This run uses the ASAP7 PDK with modified .lib files. The gates' delay, capacitance and power values were changed, so the results differ from those of the original ASAP7. The other PDK files (.lef, .gds, wire RC) are unchanged.

`src/rtl/mem_access_stage_if.sv`:
```
// mem_access_stage_if: bundles the EX-side op handshake, the data memory port,
// the MEM/WB register outputs and the status/counter outputs of the MEM stage.
// Ports: master = environment (EX, data memory, WB); slave = the MEM stage.
interface mem_access_stage_if #(
  parameter int DSIZE     = 16,
  parameter int MEM_SPACE = 8
);
  // EX -> MEM op handshake
  logic                 ex_valid;
  logic                 ex_ready;
  logic                 ex_mem_read;
  logic                 ex_mem_write;
  logic [DSIZE-1:0]     ex_alu_result;
  logic [DSIZE-1:0]     ex_store_data;
  logic                 ex_reg_write;
  logic [4:0]           ex_rd;
  // data memory port
  logic [MEM_SPACE-1:0] dm_address;
  logic [DSIZE-1:0]     dm_data_in;
  logic                 dm_write_en;
  logic [DSIZE-1:0]     dm_data_out;
  // MEM/WB register
  logic                 wb_valid;
  logic                 wb_ready;
  logic                 wb_reg_write;
  logic [4:0]           wb_rd;
  logic [DSIZE-1:0]     wb_data;
  // status
  logic                 addr_err;
  logic [15:0]          load_count;
  logic [15:0]          store_count;

  modport master (
    output ex_valid, ex_mem_read, ex_mem_write, ex_alu_result, ex_store_data,
           ex_reg_write, ex_rd, dm_data_out, wb_ready,
    input  ex_ready, dm_address, dm_data_in, dm_write_en, wb_valid,
           wb_reg_write, wb_rd, wb_data, addr_err, load_count, store_count
  );

  modport slave (
    input  ex_valid, ex_mem_read, ex_mem_write, ex_alu_result, ex_store_data,
           ex_reg_write, ex_rd, dm_data_out, wb_ready,
    output ex_ready, dm_address, dm_data_in, dm_write_en, wb_valid,
           wb_reg_write, wb_rd, wb_data, addr_err, load_count, store_count
  );
endinterface

```
`src/rtl/mem_access_stage.sv`:
```
// mem_access_stage: pipeline MEM stage, drives the data memory and holds the MEM/WB register.
// Latency: op accepted at edge E is presented to WB in cycle E+1 (matches 1-cycle memory read).
// Backpressure: ex_ready = !wb_valid || wb_ready; a stalled load keeps its address on the port.
// Ports: clk, rst (async active-low), bus (slave modport: EX handshake, dm port, WB, status).
module mem_access_stage #(
  parameter int DSIZE     = 16,
  parameter int MEM_SPACE = 8
) (
  input  logic               clk,
  input  logic               rst,
  mem_access_stage_if.slave  bus
);

  typedef enum logic {EMPTY, FULL} state_t;

  state_t               state_q, state_d;
  logic                 is_load_q;
  logic [DSIZE-1:0]     result_q;
  logic [MEM_SPACE-1:0] addr_q;
  logic [4:0]           rd_q;
  logic                 reg_write_q;
  logic                 addr_err_q;
  logic [15:0]          load_cnt_q;
  logic [15:0]          store_cnt_q;

  logic accept;
  logic range_err;
  logic is_load;
  logic is_store;
  logic write_en;

  assign range_err = |bus.ex_alu_result[DSIZE-1:MEM_SPACE];
  // A load+store encoding is treated as a load.
  assign is_load   = bus.ex_mem_read;
  assign is_store  = bus.ex_mem_write && !bus.ex_mem_read;

  assign bus.ex_ready = (state_q == EMPTY) || bus.wb_ready;
  assign accept       = bus.ex_valid && bus.ex_ready;
  // rst gates the enable so no write can leak out while reset is held.
  assign write_en     = rst && accept && is_store && !range_err;

  // While not accepting, keep re-reading the held address so a stalled
  // load's dm_data_out stays stable without a separate data buffer.
  assign bus.dm_address  = accept ? bus.ex_alu_result[MEM_SPACE-1:0] : addr_q;
  assign bus.dm_data_in  = bus.ex_store_data;
  assign bus.dm_write_en = write_en;

  assign bus.wb_valid     = (state_q == FULL);
  assign bus.wb_reg_write = reg_write_q;
  assign bus.wb_rd        = rd_q;
  assign bus.wb_data      = is_load_q ? bus.dm_data_out : result_q;
  assign bus.addr_err     = addr_err_q;
  assign bus.load_count   = load_cnt_q;
  assign bus.store_count  = store_cnt_q;

  always_comb begin
    state_d = state_q;
    case (state_q)
      EMPTY: if (accept) state_d = FULL;
      FULL:  if (bus.wb_ready && !accept) state_d = EMPTY;
      default: state_d = EMPTY;
    endcase
  end

  always_ff @(posedge clk or negedge rst) begin
    if (!rst) begin
      state_q <= EMPTY;
    end else begin
      state_q <= state_d;
    end
  end

  always_ff @(posedge clk or negedge rst) begin
    if (!rst) begin
      is_load_q   <= 1'b0;
      result_q    <= '0;
      addr_q      <= '0;
      rd_q        <= '0;
      reg_write_q <= 1'b0;
      addr_err_q  <= 1'b0;
      load_cnt_q  <= '0;
      store_cnt_q <= '0;
    end else begin
      if (accept) begin
        is_load_q   <= is_load;
        result_q    <= bus.ex_alu_result;
        addr_q      <= bus.ex_alu_result[MEM_SPACE-1:0];
        rd_q        <= bus.ex_rd;
        // An out-of-range memory op still flows to WB but must not retire a write.
        reg_write_q <= bus.ex_reg_write && !((is_load || is_store) && range_err);
        if ((is_load || is_store) && range_err) addr_err_q <= 1'b1;
        if (is_load && load_cnt_q != 16'hFFFF) load_cnt_q <= load_cnt_q + 16'd1;
      end
      if (write_en && store_cnt_q != 16'hFFFF) store_cnt_q <= store_cnt_q + 16'd1;
    end
  end

endmodule

```
`src/flat_wrapper.sv`:
```
// flat-port wrapper written by rule: the top's interface ports become plain ports
module mem_access_stage_flat 
#(
  parameter int DSIZE     = 16,
  parameter int MEM_SPACE = 8
)
  (clk, rst, bus_ex_valid, bus_ex_mem_read, bus_ex_mem_write, bus_ex_alu_result, bus_ex_store_data, bus_ex_reg_write, bus_ex_rd, bus_dm_data_out, bus_wb_ready, bus_ex_ready, bus_dm_address, bus_dm_data_in, bus_dm_write_en, bus_wb_valid, bus_wb_reg_write, bus_wb_rd, bus_wb_data, bus_addr_err, bus_load_count, bus_store_count);
  mem_access_stage_if #(.DSIZE(DSIZE), .MEM_SPACE(MEM_SPACE)) bus_i ();
  input  logic clk;
  input  logic rst;
  input wire logic [$bits(bus_i.ex_valid)-1:0] bus_ex_valid;
  input wire logic [$bits(bus_i.ex_mem_read)-1:0] bus_ex_mem_read;
  input wire logic [$bits(bus_i.ex_mem_write)-1:0] bus_ex_mem_write;
  input wire logic [$bits(bus_i.ex_alu_result)-1:0] bus_ex_alu_result;
  input wire logic [$bits(bus_i.ex_store_data)-1:0] bus_ex_store_data;
  input wire logic [$bits(bus_i.ex_reg_write)-1:0] bus_ex_reg_write;
  input wire logic [$bits(bus_i.ex_rd)-1:0] bus_ex_rd;
  input wire logic [$bits(bus_i.dm_data_out)-1:0] bus_dm_data_out;
  input wire logic [$bits(bus_i.wb_ready)-1:0] bus_wb_ready;
  output wire logic [$bits(bus_i.ex_ready)-1:0] bus_ex_ready;
  output wire logic [$bits(bus_i.dm_address)-1:0] bus_dm_address;
  output wire logic [$bits(bus_i.dm_data_in)-1:0] bus_dm_data_in;
  output wire logic [$bits(bus_i.dm_write_en)-1:0] bus_dm_write_en;
  output wire logic [$bits(bus_i.wb_valid)-1:0] bus_wb_valid;
  output wire logic [$bits(bus_i.wb_reg_write)-1:0] bus_wb_reg_write;
  output wire logic [$bits(bus_i.wb_rd)-1:0] bus_wb_rd;
  output wire logic [$bits(bus_i.wb_data)-1:0] bus_wb_data;
  output wire logic [$bits(bus_i.addr_err)-1:0] bus_addr_err;
  output wire logic [$bits(bus_i.load_count)-1:0] bus_load_count;
  output wire logic [$bits(bus_i.store_count)-1:0] bus_store_count;
  assign bus_i.ex_valid = bus_ex_valid;
  assign bus_i.ex_mem_read = bus_ex_mem_read;
  assign bus_i.ex_mem_write = bus_ex_mem_write;
  assign bus_i.ex_alu_result = bus_ex_alu_result;
  assign bus_i.ex_store_data = bus_ex_store_data;
  assign bus_i.ex_reg_write = bus_ex_reg_write;
  assign bus_i.ex_rd = bus_ex_rd;
  assign bus_i.dm_data_out = bus_dm_data_out;
  assign bus_i.wb_ready = bus_wb_ready;
  assign bus_ex_ready = bus_i.ex_ready;
  assign bus_dm_address = bus_i.dm_address;
  assign bus_dm_data_in = bus_i.dm_data_in;
  assign bus_dm_write_en = bus_i.dm_write_en;
  assign bus_wb_valid = bus_i.wb_valid;
  assign bus_wb_reg_write = bus_i.wb_reg_write;
  assign bus_wb_rd = bus_i.wb_rd;
  assign bus_wb_data = bus_i.wb_data;
  assign bus_addr_err = bus_i.addr_err;
  assign bus_load_count = bus_i.load_count;
  assign bus_store_count = bus_i.store_count;
  mem_access_stage #(.DSIZE(DSIZE), .MEM_SPACE(MEM_SPACE)) u_core (.clk(clk), .rst(rst), .bus(bus_i));
endmodule
```
`config.mk`:
```
export PLATFORM = asap7
export DESIGN_NAME = mem_access_stage_flat
export DESIGN_NICKNAME = d
export VERILOG_FILES = /design/src/rtl/mem_access_stage_if.sv /design/src/rtl/mem_access_stage.sv /design/src/flat_wrapper.sv
export SDC_FILE = /design/constraint.sdc
export NUM_CORES = 1
export LEC_CHECK = 0
export BUFFER_PORTS_ARGS = -buffer_cell BUFx2_ASAP7_75t_R
export CAP_MARGIN = 15
export CORE_MARGIN = 1.5
export CORE_UTILIZATION = 35
export CORNER = WC
export CTS_CLUSTER_DIAMETER = 5
export DETAILED_ROUTE_END_ITERATION = 12
export GPL_TIMING_DRIVEN = 1
export HOLD_SLACK_MARGIN = 2.0
export PLACE_DENSITY = 0.6
export RECOVER_POWER = 50
export SLEW_MARGIN = 15
export SYNTH_ARGS = -nofsm -noshare
export SYNTH_HDL_FRONTEND = slang
export SYNTH_SLANG_ARGS = --single-unit
export WC_NLDM_LIB_FILES = /design/modified/asap7sc7p5t_AO_RVT_SS_nldm_211120.lib /design/modified/asap7sc7p5t_INVBUF_RVT_SS_nldm_220122.lib /design/modified/asap7sc7p5t_OA_RVT_SS_nldm_211120.lib /design/modified/asap7sc7p5t_SIMPLE_RVT_SS_nldm_211120.lib /design/modified/asap7sc7p5t_SEQ_RVT_SS_nldm_220123.lib
```
`constraint.sdc`:
```
# times in ps, capacitances in fF
create_clock -name clk -period 960 [get_ports clk]
set_input_delay 96 -clock clk [delete_from_list [all_inputs] [get_ports clk]]
set_output_delay 96 -clock clk [all_outputs]
set_load 5 [all_outputs]
```
`asap7_excerpts/config.mk`:
```
# From asap7/config.mk (excerpt)
# The design's config.mk overrides what is set with ?=.
export DONT_USE_CELLS          = *x1p*_ASAP7* *xp*_ASAP7*
export DONT_USE_CELLS          += SDF* ICG*
export IO_PLACER_H             ?= M4
export IO_PLACER_V             ?= M5
export PLACE_DENSITY ?= 0.60
export MIN_ROUTING_LAYER       ?= M2
export MIN_CLK_ROUTING_LAYER   ?= M4
export MAX_ROUTING_LAYER       ?= M7
```
`asap7_excerpts/tech.lef`:
```
# From asap7/lef/asap7_tech_1x_201209.lef (excerpt)
LAYER M1
  TYPE ROUTING ;
  DIRECTION VERTICAL ;
  PITCH 0.036 ;
  WIDTH 0.018 ;
END M1
LAYER M2
  TYPE ROUTING ;
  DIRECTION HORIZONTAL ;
  WIDTH 0.018 ;
  PITCH 0.045 0.036 ;
END M2
LAYER M3
  TYPE ROUTING ;
  DIRECTION VERTICAL ;
  PITCH 0.036 ;
  WIDTH 0.018 ;
END M3
LAYER M4
  TYPE ROUTING ;
  DIRECTION HORIZONTAL ;
  PITCH 0.048 ;
  WIDTH 0.024 ;
END M4
LAYER M5
  TYPE ROUTING ;
  DIRECTION VERTICAL ;
  PITCH 0.048 ;
  WIDTH 0.024 ;
END M5
LAYER M6
  TYPE ROUTING ;
  DIRECTION HORIZONTAL ;
  PITCH 0.064 ;
  WIDTH 0.032 ;
END M6
LAYER M7
  TYPE ROUTING ;
  DIRECTION VERTICAL ;
  PITCH 0.064 ;
  WIDTH 0.032 ;
  TYPE ROUTING ;
  DIRECTION VERTICAL ;
END M7
# From asap7/lef/asap7sc7p5t_28_R_1x_220121a.lef (excerpt)
SITE asap7sc7p5t
  CLASS CORE ;
  SIZE 0.054 BY 0.270 ;
END asap7sc7p5t
```
`asap7_excerpts/setRC.tcl`:
```
# From asap7/setRC.tcl (excerpt)
# Resistance in kohm and capacitance in fF, per um of wire. Final timing uses extracted values instead.
set_layer_rc -layer M2 -resistance 4.62311E-02 -capacitance 1.84542E-01
set_layer_rc -layer M3 -resistance 3.63251E-02 -capacitance 1.53955E-01
set_layer_rc -layer M4 -resistance 2.03083E-02 -capacitance 1.89434E-01
set_layer_rc -layer M5 -resistance 1.93005E-02 -capacitance 1.71593E-01
set_layer_rc -layer M6 -resistance 1.18619E-02 -capacitance 1.76146E-01
set_layer_rc -layer M7 -resistance 1.25311E-02 -capacitance 1.47030E-01
set_wire_rc -signal -resistance 3.23151E-02 -capacitance 1.73323E-01
set_wire_rc -clock -resistance 5.13971E-02 -capacitance 1.44549E-01
```
`asap7_excerpts/modified/cells.lib`:
```
/* Modified .lib (not the original ASAP7 values) */
/* Excerpt of the modified library that the flow read. Cells: for some kinds of gate, the type with
   the most total area after synthesis (run 1). Some cells of the worst setup path after synthesis
   (run 1) are included. Some of that path's arcs have their delay table, with only the index points
   near the path's slews and loads. Of an arc's conditions, only those that set its delay on the
   path are kept. Further tables are examples, with their first few index points only. Units and
   nominal conditions, the same in each file, are given once. Other cells, attributes and tables are
   omitted. */
/* /design/modified/asap7sc7p5t_AO_RVT_SS_nldm_211120.lib (modified) */
library (asap7sc7p5t_AO_RVT_SS_nldm_211120) {
  delay_model : table_lookup;
  capacitive_load_unit (1,ff);
  leakage_power_unit : "1pW";
  time_unit : "1ps";
  voltage_unit : "1V";
  input_threshold_pct_fall : 50;
  input_threshold_pct_rise : 50;
  nom_voltage : 0.63;
  output_threshold_pct_fall : 50;
  output_threshold_pct_rise : 50;
  slew_lower_threshold_pct_fall : 10;
  slew_lower_threshold_pct_rise : 10;
  slew_upper_threshold_pct_fall : 90;
  slew_upper_threshold_pct_rise : 90;
  lu_table_template (delay_template_7x7_x1) {
    variable_1 : input_net_transition;
    variable_2 : total_output_net_capacitance;
  }
  cell (AO21x1_ASAP7_75t_R) {
    area : 0.08748;
    leakage_power () {
      value : 3286.87;
    }
    pin (Y) {
      direction : output;
      function : "(A1 * A2) + (B)";
      timing () {
        related_pin : "A1";
        timing_sense : positive_unate;
        timing_type : combinational;
        cell_rise (delay_template_7x7_x1) {
          index_1 ("5, 10, 20");
          index_2 ("0.72, 1.44");
          values ( \
            "41.4564, 50.278", \
            "43.5778, 52.4047", \
            "47.681, 56.4502" \
          );
        }
      }
    }
    pin (A1) {
      direction : input;
      capacitance : 0.411605;
    }
    pin (A2) {
      direction : input;
      capacitance : 0.422602;
    }
    pin (B) {
      direction : input;
      capacitance : 0.423313;
    }
  }
}
/* /design/modified/asap7sc7p5t_INVBUF_RVT_SS_nldm_220122.lib (modified) */
library (asap7sc7p5t_INVBUF_RVT_SS_nldm_211120) {
  lu_table_template (delay_template_7x7_x1) {
    variable_1 : input_net_transition;
    variable_2 : total_output_net_capacitance;
  }
  power_lut_template (power_template_7x7_x1) {
    variable_1 : input_transition_time;
    variable_2 : total_output_net_capacitance;
  }
  cell (BUFx2_ASAP7_75t_R) {
    area : 0.0729;
    leakage_power () {
      value : 3922.67;
    }
    pin (Y) {
      direction : output;
      function : "A";
      timing () {
        related_pin : "A";
        timing_sense : positive_unate;
        timing_type : combinational;
        cell_rise (delay_template_7x7_x1) {
          index_1 ("5, 10, 20");
          index_2 ("1.44, 2.88");
          values ( \
            "28.8004, 35.0517", \
            "31.039, 37.3182", \
            "35.2785, 41.5011" \
          );
        }
      }
      internal_power () {
        related_pin : "A";
        rise_power (power_template_7x7_x1) {
          index_1 ("5, 10, 20");
          index_2 ("1.44, 2.88");
          values ( \
            "0.076683, 0.0801758", \
            "0.075623, 0.0789986", \
            "0.0732906, 0.076151" \
          );
        }
      }
    }
    pin (A) {
      direction : input;
      capacitance : 0.501435;
    }
  }
  cell (INVx1_ASAP7_75t_R) {
    area : 0.04374;
    leakage_power () {
      value : 1598.18;
    }
    pin (Y) {
      direction : output;
      function : "!A";
      timing () {
        related_pin : "A";
        timing_sense : negative_unate;
        timing_type : combinational;
        cell_rise (delay_template_7x7_x1) {
          index_1 ("40, 80");
          index_2 ("2.88, 5.76");
          values ( \
            "44.287, 66.4162", \
            "59.9088, 84.6462" \
          );
        }
      }
    }
    pin (A) {
      direction : input;
      capacitance : 0.572978;
    }
  }
}
/* /design/modified/asap7sc7p5t_OA_RVT_SS_nldm_211120.lib (modified) */
library (asap7sc7p5t_OA_RVT_SS_nldm_211120) {
  lu_table_template (delay_template_7x7_x1) {
    variable_1 : input_net_transition;
    variable_2 : total_output_net_capacitance;
  }
  cell (OAI21x1_ASAP7_75t_R) {
    area : 0.11664;
    leakage_power () {
      value : 2940.18;
    }
    pin (Y) {
      direction : output;
      function : "(!A1 * !A2) + (!B)";
      timing () {
        related_pin : "B";
        timing_sense : negative_unate;
        timing_type : combinational;
        when : "(!A1 * A2)";
        cell_fall (delay_template_7x7_x1) {
          index_1 ("40, 80");
          index_2 ("1.44, 2.88, 5.76");
          values ( \
            "39.675, 51.0229, 70.8017", \
            "52.6144, 67.7542, 91.9364" \
          );
        }
      }
    }
    pin (A1) {
      direction : input;
      capacitance : 0.98711;
    }
    pin (A2) {
      direction : input;
      capacitance : 0.839392;
    }
    pin (B) {
      direction : input;
      capacitance : 1.12086;
    }
  }
}
/* /design/modified/asap7sc7p5t_SIMPLE_RVT_SS_nldm_211120.lib (modified) */
library (asap7sc7p5t_SIMPLE_RVT_SS_nldm_211120) {
  lu_table_template (delay_template_7x7_x1) {
    variable_1 : input_net_transition;
    variable_2 : total_output_net_capacitance;
  }
  power_lut_template (power_template_7x7_x1) {
    variable_1 : input_transition_time;
    variable_2 : total_output_net_capacitance;
  }
  cell (AND2x2_ASAP7_75t_R) {
    area : 0.08748;
    leakage_power () {
      value : 4087.81;
    }
    pin (Y) {
      direction : output;
      function : "(A * B)";
    }
    pin (A) {
      direction : input;
      capacitance : 0.407221;
    }
    pin (B) {
      direction : input;
      capacitance : 0.446253;
    }
  }
  cell (AND5x1_ASAP7_75t_R) {
    area : 0.11664;
    pin (Y) {
      direction : output;
      function : "(A * B * C * D * E)";
      timing () {
        related_pin : "D";
        timing_sense : positive_unate;
        timing_type : combinational;
        cell_rise (delay_template_7x7_x1) {
          index_1 ("40, 80, 160");
          index_2 ("5.76, 11.52");
          values ( \
            "182.199, 252.467", \
            "193.771, 264.059", \
            "212.674, 283.68" \
          );
        }
      }
    }
    pin (A) {
      direction : input;
      capacitance : 0.437732;
    }
    pin (B) {
      direction : input;
      capacitance : 0.394108;
    }
    pin (C) {
      direction : input;
      capacitance : 0.392903;
    }
    pin (D) {
      direction : input;
      capacitance : 0.392641;
    }
    pin (E) {
      direction : input;
      capacitance : 0.42724;
    }
  }
  cell (NAND2x1_ASAP7_75t_R) {
    area : 0.08748;
    leakage_power () {
      value : 1550.25;
    }
    pin (Y) {
      direction : output;
      function : "(!A) + (!B)";
      timing () {
        related_pin : "A";
        timing_sense : negative_unate;
        timing_type : combinational;
        cell_rise (delay_template_7x7_x1) {
          index_1 ("5, 10, 20");
          index_2 ("0.72, 1.44");
          values ( \
            "24.7578, 32.6081", \
            "27.4772, 35.395", \
            "33.3284, 41.1981" \
          );
        }
      }
    }
    pin (A) {
      direction : input;
      capacitance : 0.841658;
    }
    pin (B) {
      direction : input;
      capacitance : 0.841244;
    }
  }
  cell (NOR2x1_ASAP7_75t_R) {
    area : 0.08748;
    leakage_power () {
      value : 1974.69;
    }
    pin (Y) {
      direction : output;
      function : "(!A * !B)";
      timing () {
        related_pin : "A";
        timing_sense : negative_unate;
        timing_type : combinational;
        cell_rise (delay_template_7x7_x1) {
          index_1 ("5, 10");
          index_2 ("0.72, 1.44, 2.88");
          values ( \
            "14.2236, 18.9667, 28.3494", \
            "15.8883, 20.6666, 30.0879" \
          );
        }
      }
    }
    pin (A) {
      direction : input;
      capacitance : 0.799174;
    }
    pin (B) {
      direction : input;
      capacitance : 0.812306;
    }
  }
  cell (OR3x1_ASAP7_75t_R) {
    area : 0.08748;
    leakage_power () {
      value : 1430.07;
    }
    pin (Y) {
      direction : output;
      function : "(A) + (B) + (C)";
    }
    pin (A) {
      direction : input;
      capacitance : 0.455819;
    }
    pin (B) {
      direction : input;
      capacitance : 0.424049;
    }
    pin (C) {
      direction : input;
      capacitance : 0.424482;
    }
  }
  cell (OR5x1_ASAP7_75t_R) {
    area : 0.11664;
    pin (Y) {
      direction : output;
      function : "(A) + (B) + (C) + (D) + (E)";
      timing () {
        related_pin : "D";
        timing_sense : positive_unate;
        timing_type : combinational;
        cell_fall (delay_template_7x7_x1) {
          index_1 ("40, 80, 160");
          index_2 ("0.72, 1.44");
          values ( \
            "104.76, 114.53", \
            "112.586, 122.364", \
            "122.912, 133.095" \
          );
        }
      }
    }
    pin (A) {
      direction : input;
      capacitance : 0.400938;
    }
    pin (B) {
      direction : input;
      capacitance : 0.360833;
    }
    pin (C) {
      direction : input;
      capacitance : 0.359551;
    }
    pin (D) {
      direction : input;
      capacitance : 0.360613;
    }
    pin (E) {
      direction : input;
      capacitance : 0.391486;
    }
  }
  cell (TIEHIx1_ASAP7_75t_R) {
    area : 0.04374;
    leakage_power () {
      value : 1.79435;
    }
    pin (H) {
      direction : output;
      function : "1";
    }
  }
  cell (XNOR2x2_ASAP7_75t_R) {
    area : 0.16038;
    leakage_power () {
      value : 4362.35;
    }
    pin (Y) {
      direction : output;
      function : "(A * B) + (!A * !B)";
      timing () {
        related_pin : "B";
        timing_sense : negative_unate;
        timing_type : combinational;
        when : "!A";
        cell_rise (delay_template_7x7_x1) {
          index_1 ("20, 40");
          index_2 ("1.44, 2.88, 5.76");
          values ( \
            "61.283, 68.1335, 80.7692", \
            "68.6509, 75.5131, 88.3199" \
          );
        }
      }
      internal_power () {
        related_pin : "B";
        when : "!A";
        rise_power (power_template_7x7_x1) {
          index_1 ("5, 10, 20");
          index_2 ("1.44, 2.88");
          values ( \
            "0.292247, 0.296417", \
            "0.289573, 0.293655", \
            "0.286935, 0.291041" \
          );
        }
      }
    }
    pin (A) {
      direction : input;
      capacitance : 0.694687;
    }
    pin (B) {
      direction : input;
      capacitance : 0.661269;
    }
  }
}
/* /design/modified/asap7sc7p5t_SEQ_RVT_SS_nldm_220123.lib (modified) */
library (asap7sc7p5t_SEQ_RVT_SS_nldm_220123) {
  lu_table_template (delay_template_7x7) {
    variable_1 : input_net_transition;
    variable_2 : total_output_net_capacitance;
  }
  power_lut_template (passive_power_template_7x1) {
    variable_1 : input_transition_time;
  }
  cell (DFFASRHQNx1_ASAP7_75t_R) {
    area : 0.37908;
    leakage_power () {
      value : 5005.49;
    }
    pin (QN) {
      direction : output;
      function : "IQN";
      timing () {
        related_pin : "CLK";
        timing_sense : non_unate;
        timing_type : rising_edge;
        cell_fall (delay_template_7x7) {
          index_1 ("5, 10");
          index_2 ("2.88, 5.76, 11.52");
          values ( \
            "127.79, 153.066, 193.245", \
            "130.072, 155.332, 195.555" \
          );
        }
      }
    }
    pin (CLK) {
      direction : input;
      capacitance : 0.433982;
      internal_power () {
        when : "(!D * !RESETN * !SETN * !QN)";
        rise_power (passive_power_template_7x1) {
          index_1 ("5, 10, 20");
          values ( \
            "0.116747, 0.115883, 0.114513" \
          );
        }
      }
    }
    pin (D) {
      direction : input;
      capacitance : 0.527811;
    }
    pin (RESETN) {
      direction : input;
      capacitance : 0.704025;
    }
    pin (SETN) {
      direction : input;
      capacitance : 1.02641;
    }
    ff (IQN,IQNN) {
      clear : "!SETN";
      clocked_on : "CLK";
      next_state : "!D";
      preset : "!RESETN";
    }
  }
}
```
Results with the modified .lib:
**Use of the excerpt's cells after synthesis (run 1)**

Instances and area:

| cell | count | total area (µm²) |
|---|---|---|
| DFFASRHQNx1 | 65 | 24.640 |
| BUFx2 | 49 | 3.572 |
| XNOR2x2 | 21 | 3.368 |
| INVx1 | 56 | 2.449 |
| AND2x2 | 27 | 2.362 |
| OAI21x1 | 20 | 2.333 |
| AO21x1 | 23 | 2.012 |
| NOR2x1 | 15 | 1.312 |
| OR3x1 | 15 | 1.312 |
| NAND2x1 | 12 | 1.050 |
| OR5x1 | 8 | 0.933 |
| AND5x1 | 3 | 0.350 |
| TIEHIx1 | 1 | 0.044 |
| types not in the excerpt (10) | 43 | 4.797 |
| total | 358 | 50.534 |

**Slew, load and delay along the worst setup path after synthesis (run 1)**

OpenSTA, ideal clock, no wires.

- Kind: register -> register
- Launch clock arrival: 0.0 ps

Arc by arc:

| cell | pins | edge in and out | input transition (ps) | load capacitance (fF) | cell delay (ps) |
|---|---|---|---|---|---|
| DFFASRHQNx1 | CLK to QN | rise to fall | 0.0 | 3.00 | 126.5 |
| INVx1 | A to Y | fall to rise | 75.3 | 5.39 | 79.4 |
| AND5x1 | D to Y | rise to rise | 107.9 | 1.12 | 143.5 |
| OAI21x1 | B to Y | rise to fall | 61.5 | 4.01 | 68.7 |
| OR5x1 | D to Y | fall to fall | 83.2 | 0.60 | 111.3 |
| XNOR2x2 | B to Y | fall to rise | 34.8 | 0.53 | 62.4 |

- Data arrival time: 591.9 ps
- Data required time: 915.2 ps
- Slack: 323.3 ps

Results with the modified .lib:
==> reports/metrics.csv, run 1 <==
stage,metric,value,unit
sta,finClkSkew,7.295,ps
floorplanning,rows,44,
clocking,htreeDepth,3,
global_routing,grt_use_m3,10.31,%
synth,yosys_most_used_dff,DFFASRHQNx1,
placed_design,gp_congestion,0.5431,
global_routing,grt-ovfl-total,0,
clocking,postCtsSetupBuffers,0,
synth,avgSynthCellArea,0.1412,µm²
hold_path,hold_path_startpoint,bus_ex_valid,
synth,synth-async-reset-ratio,100.0,%
global_routing,grt_usage,5.854,%
floorplanning,fp.dieArea,225.5,µm²
route,viasPerCell,5.949,
synth,synth.top_cell.area_share,48.76,%
sta,period_share,81.47,%
setup_path,start_kind,register,
route,drt_first_pass_iters,3,
clocking,cts.sinks,65,
finish,syn_to_final_growth,24.03,%
synth,synth_area,50.53,µm²
hold_path,hp-class,in2reg,
setup_path,rrSetupSlack,282,ps
synth,syn_inst,358,
global_routing,grt_max_degree,42,
placed_design,dpl.hpwl,821.3,µm
power,power_leakage,1045,nW
sta,finalSetupViolations,0,
finish,insertedDiodeCount,0,
sta,slew_headroom,-1.328,%
synth,synth_top_area_cell,DFFASRHQNx1,
sta,whs,26.05,ps
synth,synth_seq_cells,65,
synth,yosysWarnings,1,
sta,worst_pin_slew,324.2,ps
hold_path,hold_depth,3,
status,outcome,"complete, but fails checks",
route,ant_nets,0,
floorplanning,core_area,142.4,µm²
sta,rsz0062_at_grt,false,
sta,hold_viol,0,
clocking,cts_made_buffers,9,
floorplanning,start_util,35.48,%
setup_path,endpoint_kind,primary output,
placed_design,dpl.cell_count,572,
route,drc,0,
power,peakVddDrop,0.0005616,V
placed_design,pre_cts_ws,269.0,ps
clocking,cts_tree,done,
clocking,clock_path_buffers,2,
sta,tns,0,ps
global_routing,grt_pass1_wl,1690,µm
route,drt-initial-drc-count,91,
setup_path,cp.required,864,ps
finish,layout-drive-gt1-share,37.92,%
global_routing,grt_use_m4,2.651,%
global_routing,top_usage_layer,M2,
synth,synth_most_common_cell,DFFASRHQNx1,
sta,setup_ws,177.9,ps
setup_path,crit_type,reg2out,
finish,fill_cells,757,
clocking,root_buffer,BUFx4,
setup_path,crit_arrival,686,ps
sta,drv_slew,42,
clocking,worstSkewPairLatency,111,ps
global_routing,grt_pass1_vias,3377,
placed_design,port_buffers,109,
run,drv_cap,0,
route,wl,1065,µm
finish,multi_input_area,19.74,µm²
synth,synth_cell_types,23,
status,violations,slew limit,
sta,finalCriticalPeriod,782.1,ps
floorplanning,die_y,15.02,µm
finish,utilization,44.01,%
setup_path,worst_r2r_startpoint,u_core.bus.wb_valid$_DFF_PN0_,
sta,fmax,1.279,GHz
synth,synth_common_cells,"DFFASRHQNx1 (65), INVx1 (56), BUFx2 (49)",
clocking,clk_pin_slew,38,ps
route,vias,3504,
power,power_density,1979,nW/µm²
synth,synth_area_leaders,"DFFASRHQNx1 (49%), BUFx2 (7.1%), XNOR2x2 (6.7%)",
floorplanning,top_level_ports,142,
setup_path,cp_max_fo,35,
hold_path,worstHoldEndpoint,u_core.bus.wb_valid$_DFF_PN0_,
finish,finalNetCount,556,
route,wl_per_cell,1.808,µm
synth,yosysSeqAreaShare,48.76,%
floorplanning,die_x,15.02,µm
finish,regArea,24.64,µm²
global_routing,use_m2,12.94,%
setup_path,r2r_cells,5,
setup_path,rr_endpoint,u_core.bus.load_count[14]$_DFFE_PN0P_,
finish,final_cells,589,
==> worst max path at each step <==
stage | start | endpoint | slack (ps) | cells after the start
floorplan | u_core.bus.load_count[0]$_DFFE_PN0P_ | u_core.bus.load_count[13]$_DFFE_PN0P_ | 323 | 5
global placement | bus_ex_alu_result[13] | u_core.bus.store_count[12]$_DFFE_PN0P_ | 274 | 6
detailed placement | bus_ex_alu_result[13] | u_core.bus.store_count[12]$_DFFE_PN0P_ | 269 | 6
CTS | u_core.is_load_q$_DFFE_PN0P_ | bus_wb_data[6] | 214 | 4
global route | u_core.bus.wb_valid$_DFF_PN0_ | bus_dm_address[1] | 140 | 5
finish | u_core.bus.wb_valid$_DFF_PN0_ | bus_dm_address[4] | 178 | 5
==> routing by layer <==
layer  vias to the layer above  routed length (µm)
M6                           0                   0
M4                          80                 109
M5                          10                  67
M1                        1318                   -
M7                           -                   0
M2                        1886                 419
M3                         210                 468
==> sequential cells by signal (all words and copies together), names as in the netlist <==
name	flops
u_core.bus.addr_err	1
u_core.bus.wb_reg_write	1
u_core.is_load_q	1
u_core.result_q	16
u_core.bus.wb_valid	1
u_core.bus.wb_rd	5
u_core.bus.store_count	16
u_core.bus.load_count	16
u_core.addr_q	8
==> critical path, cell delays in order, from the launching register on <==
cell	delay [ps]
DFFASRHQNx1	142
OAI21x1	62
BUFx2	139
NOR2x1	68
AOI21x1	64
BUFx2	77
==> logic make-up after synthesis <==
family	after synthesis	share of synthesized area [%]
buffers and inverters	106	12.09
other	1	0.08656
AO/OA/AOI/OAI	62	13.13
flip-flops	65	48.76
AND/OR/NAND/NOR	102	18.93
XOR/XNOR	22	7.011
==> cell usage in the layout (no fill, tap or decap) <==
master | Yosys | routed
AO211x2 | 1 | 1
XNOR2x2 | 21 | 21
OR4x1 | 11 | 11
BUFx4 | 0 | 9
NAND2x1 | 12 | 12
AO21x1 | 23 | 23
OAI21x1 | 20 | 20
NOR3x1 | 1 | 1
BUFx2 | 49 | 114
BUFx10 | 0 | 3
AND4x1 | 2 | 2
AOI21x1 | 15 | 15
OR5x1 | 8 | 8
OR3x1 | 15 | 15
AND2x4 | 1 | 1
OR2x2 | 7 | 7
DFFASRHQNx1 | 65 | 65
AND5x1 | 3 | 3
NOR2x1 | 15 | 15
INVx3 | 0 | 2
BUFx24 | 0 | 1
AND2x2 | 27 | 27
INVx1 | 56 | 55
OA21x2 | 3 | 3
TIEHIx1 | 1 | 65
INVx2 | 0 | 1
XNOR2x1 | 1 | 1
==> area by class of cell <==
type,instances,area share [%]
Tap cell,88,4.094
Tie cell,65,4.536
Inverter,56,3.931
Clock inverter,2,0.2326
Sequential cell,65,39.31
Timing Repair Buffer,113,13.14
Multi-Input combinational cell,186,31.50
Clock buffer,14,3.257
==> through the flow <==
stage | power [mW] | area (µm²)
CTS | 0.1260 | 62.72
global placement | 0.08334 | 60.46
finish | 0.1241 | 62.68
floorplan | 0.07543 | 53.33
global route | 0.1309 | 62.68
detailed placement | 0.08386 | 60.46
==> power breakdown <==
| group | internal [mW] | switching, mW |
|---|---|---|
| registers | 0.0324 | 0.00522 |
| logic | 0.0133 | 0.0306 |
| clock network | 0.0185 | 0.0231 |
| total | 0.0641 | 0.0589 |
==> what timing repair did <==
item | CTS | global route
hold buffers | 1 | 0
endpoints found under the hold margin | 24 | 0
gates resized for setup | 0 | 0
(Power assumes the default switching activity.)
==> run 2, diff against run 1 <==
- PLACE_DENSITY: 0.6 -> 0.63
- clock period: 960 -> 650 ps (I/O delays scaled with it)
Results with the modified .lib:
==> reports/metrics.csv, run 2 (same netlist as run 1, synthesis figures left out) <==
stage,metric,value,unit,change
floorplanning,die_x,15.02,µm,unchanged
setup_path,rrSetupSlack,27,ps,-255 ps
status,outcome,"complete, but fails checks",,
global_routing,grt_max_degree,66,,+57%
clocking,cts_tree,done,,
sta,finClkSkew,7.286,ps,-0.008500 ps
hold_path,hp-class,in2reg,,
sta,finalCriticalPeriod,623.0,ps,
finish,syn_to_final_growth,26.78,%,
setup_path,cp_max_fo,8,,-77%
route,drt-initial-drc-count,75,,-18%
sta,drv_slew,66,,+57%
setup_path,crit_type,reg2reg,,
floorplanning,top_level_ports,142,,unchanged
global_routing,grt_pass1_vias,3613,,+7.0%
finish,multi_input_area,19.80,µm²,+0.30%
clocking,worstSkewPairLatency,108,ps,-3 ps
global_routing,grt-ovfl-total,0,,unchanged
route,ant_nets,0,,unchanged
setup_path,critPathLaunch,u_core.bus.wb_valid$_DFF_PN0_,,
floorplanning,rows,44,,unchanged
route,wl_per_cell,1.779,µm,-1.6%
setup_path,worst_r2r_startpoint,u_core.bus.wb_valid$_DFF_PN0_,,
finish,most-common-layout-cells,"BUFx2 (134), DFFASRHQNx1 (65), TIEHIx1 (65)",,
route,drc,0,,unchanged
finish,finalInstanceArea,64.06,µm²,+2.2%
placed_design,dpl.cell_count,587,,+2.6%
finish,insertedDiodeCount,0,,unchanged
global_routing,grt_usage,5.997,%,+0.14 points
power,peakVddDrop,0.0007381,V,+31%
setup_path,crit_arrival,699,ps,+13 ps
placed_design,gp_congestion,0.5416,,-0.28%
sta,tns,0,ps,unchanged
sta,fmax,1.605,GHz,
clocking,root_buffer,BUFx4,,
placed_design,port_buffers,109,,unchanged
finish,final_cells,612,,+3.9%
sta,hold_viol,0,,unchanged
hold_path,hold_path_startpoint,bus_ex_alu_result[0],,
clocking,clk_pin_slew,38,ps,about the same
clocking,clock_path_buffers,2,,unchanged
finish,finalNetCount,579,,+4.1%
route,m3_length,498,µm,+6.4%
setup_path,endpoint,u_core.bus.load_count[13]$_DFFE_PN0P_,,
floorplanning,core_area,142.4,µm²,unchanged
route,drt_first_pass_iters,2,,-1
route,wl,1089,µm,+2.3%
power,p_total,0.1735,mW,+40%
setup_path,endpoint_kind,register,,
sta,finalSetupViolations,0,,unchanged
sta,rsz0062_at_grt,false,,
placed_design,place_area,61.60,µm²,+1.9%
setup_path,start_kind,register,,
clocking,htreeDepth,3,,unchanged
finish,fill_cells,767,,+1.3%
route,viasPerCell,5.917,,-0.54%
finish,regArea,24.64,µm²,unchanged
power,power_leakage,1097,nW,+5.0%
route,wl_m2,429,µm,+2.4%
clocking,cts.sinks,65,,unchanged
setup_path,r2r_cells,5,,unchanged
hold_path,hold_depth,3,,unchanged
setup_path,cp.required,726,ps,-138 ps
global_routing,grt_pass1_wl,1756,µm,+3.9%
clocking,cts_made_buffers,9,,unchanged
finish,final_common_cell,BUFx2,,
sta,period_share,95.84,%,
route,vias,3621,,+3.3%
route,wl_m4,92,µm,-16%
run,drv_cap,0,,unchanged
floorplanning,start_util,35.48,%,unchanged
floorplanning,die_y,15.02,µm,unchanged
placed_design,dpl.hpwl,840.9,µm,+2.4%
setup_path,rr_endpoint,u_core.bus.load_count[13]$_DFFE_PN0P_,,
floorplanning,fp.dieArea,225.5,µm²,unchanged
finish,layout-drive-gt1-share,40.84,%,+2.9 points
status,violations,slew limit,,
power,power_density,2708,nW/µm²,+37%
sta,worst_pin_slew,510.6,ps,+186.4 ps
sta,slew_headroom,-59.57,%,-58 points
run 2: cell count changes in the layout (fill, tap and decap cells not counted), sizes merged:
cell and change:
BUF +24, INV -1
run 2: worst min path at each step:
stage	endpoint	slack (ps)
6_report	u_core.addr_q[0]$_DFF_PN0_	8
5_1_grt	u_core.addr_q[0]$_DFF_PN0_	5
4_1_cts	u_core.result_q[0]$_DFFE_PN0P_	10
3_5_place_dp	u_core.addr_q[5]$_DFF_PN0_	110
3_3_place_gp	u_core.addr_q[0]$_DFF_PN0_	105
2_1_floorplan	u_core.addr_q[0]$_DFF_PN0_	30
run 2: per-stage QoR:
| step | hold slack, ps | util, % | setup WS, ps |
|---|---|---|---|
| after global routing | 4.877 | 44.98 | 1.837 |
| final | 8.444 | 44.98 | 27.01 |
| after floorplan | 30.26 | - | 13.29 |
| after CTS | 10.20 | 44.89 | 6.727 |
| after detailed placement | 110.4 | 43.25 | 19.25 |
| after global placement | 105.2 | 43.25 | 24.30 |
run 2: worst max-delay path, stage by stage (launching register included):
cell,delay [ps]
DFFASRHQNx1,127
OA21x2,81
AND5x1,127
OAI21x1,78
OR5x1,115
XNOR2x2,63
run 2: what timing repair did:
action,CTS,global route
setup endpoints to repair,8,8
gates resized for setup,5,4
hold buffers,8,0
hold endpoints to repair,13,0
pin swaps,0,1
setup buffers,0,1
run 2: layer usage:
layer	share of wire [%]	track usage, %	vias up
M5	6.3	2.999	2
M7	0	0	-
M3	46	11.24	196
M1	-	-	1363
M2	39	13.14	1964
M4	8.4	2.183	96
M6	0	0	0
run 2: final cells by class:
class	instances	share of cell area [%]
Clock inverter	1	0.1138
Multi-Input combinational cell	186	30.91
Tie cell	65	4.438
Timing Repair Buffer	136	15.77
Sequential cell	65	38.46
Clock buffer	15	2.458
Inverter	56	3.846
Tap cell	88	4.005
run 2: where the power goes:
part / switching (mW) / internal, mW
logic: 0.0481 / 0.0208
clock network: 0.0321 / 0.0178
registers: 0.00564 / 0.0479
total: 0.0858 / 0.0866
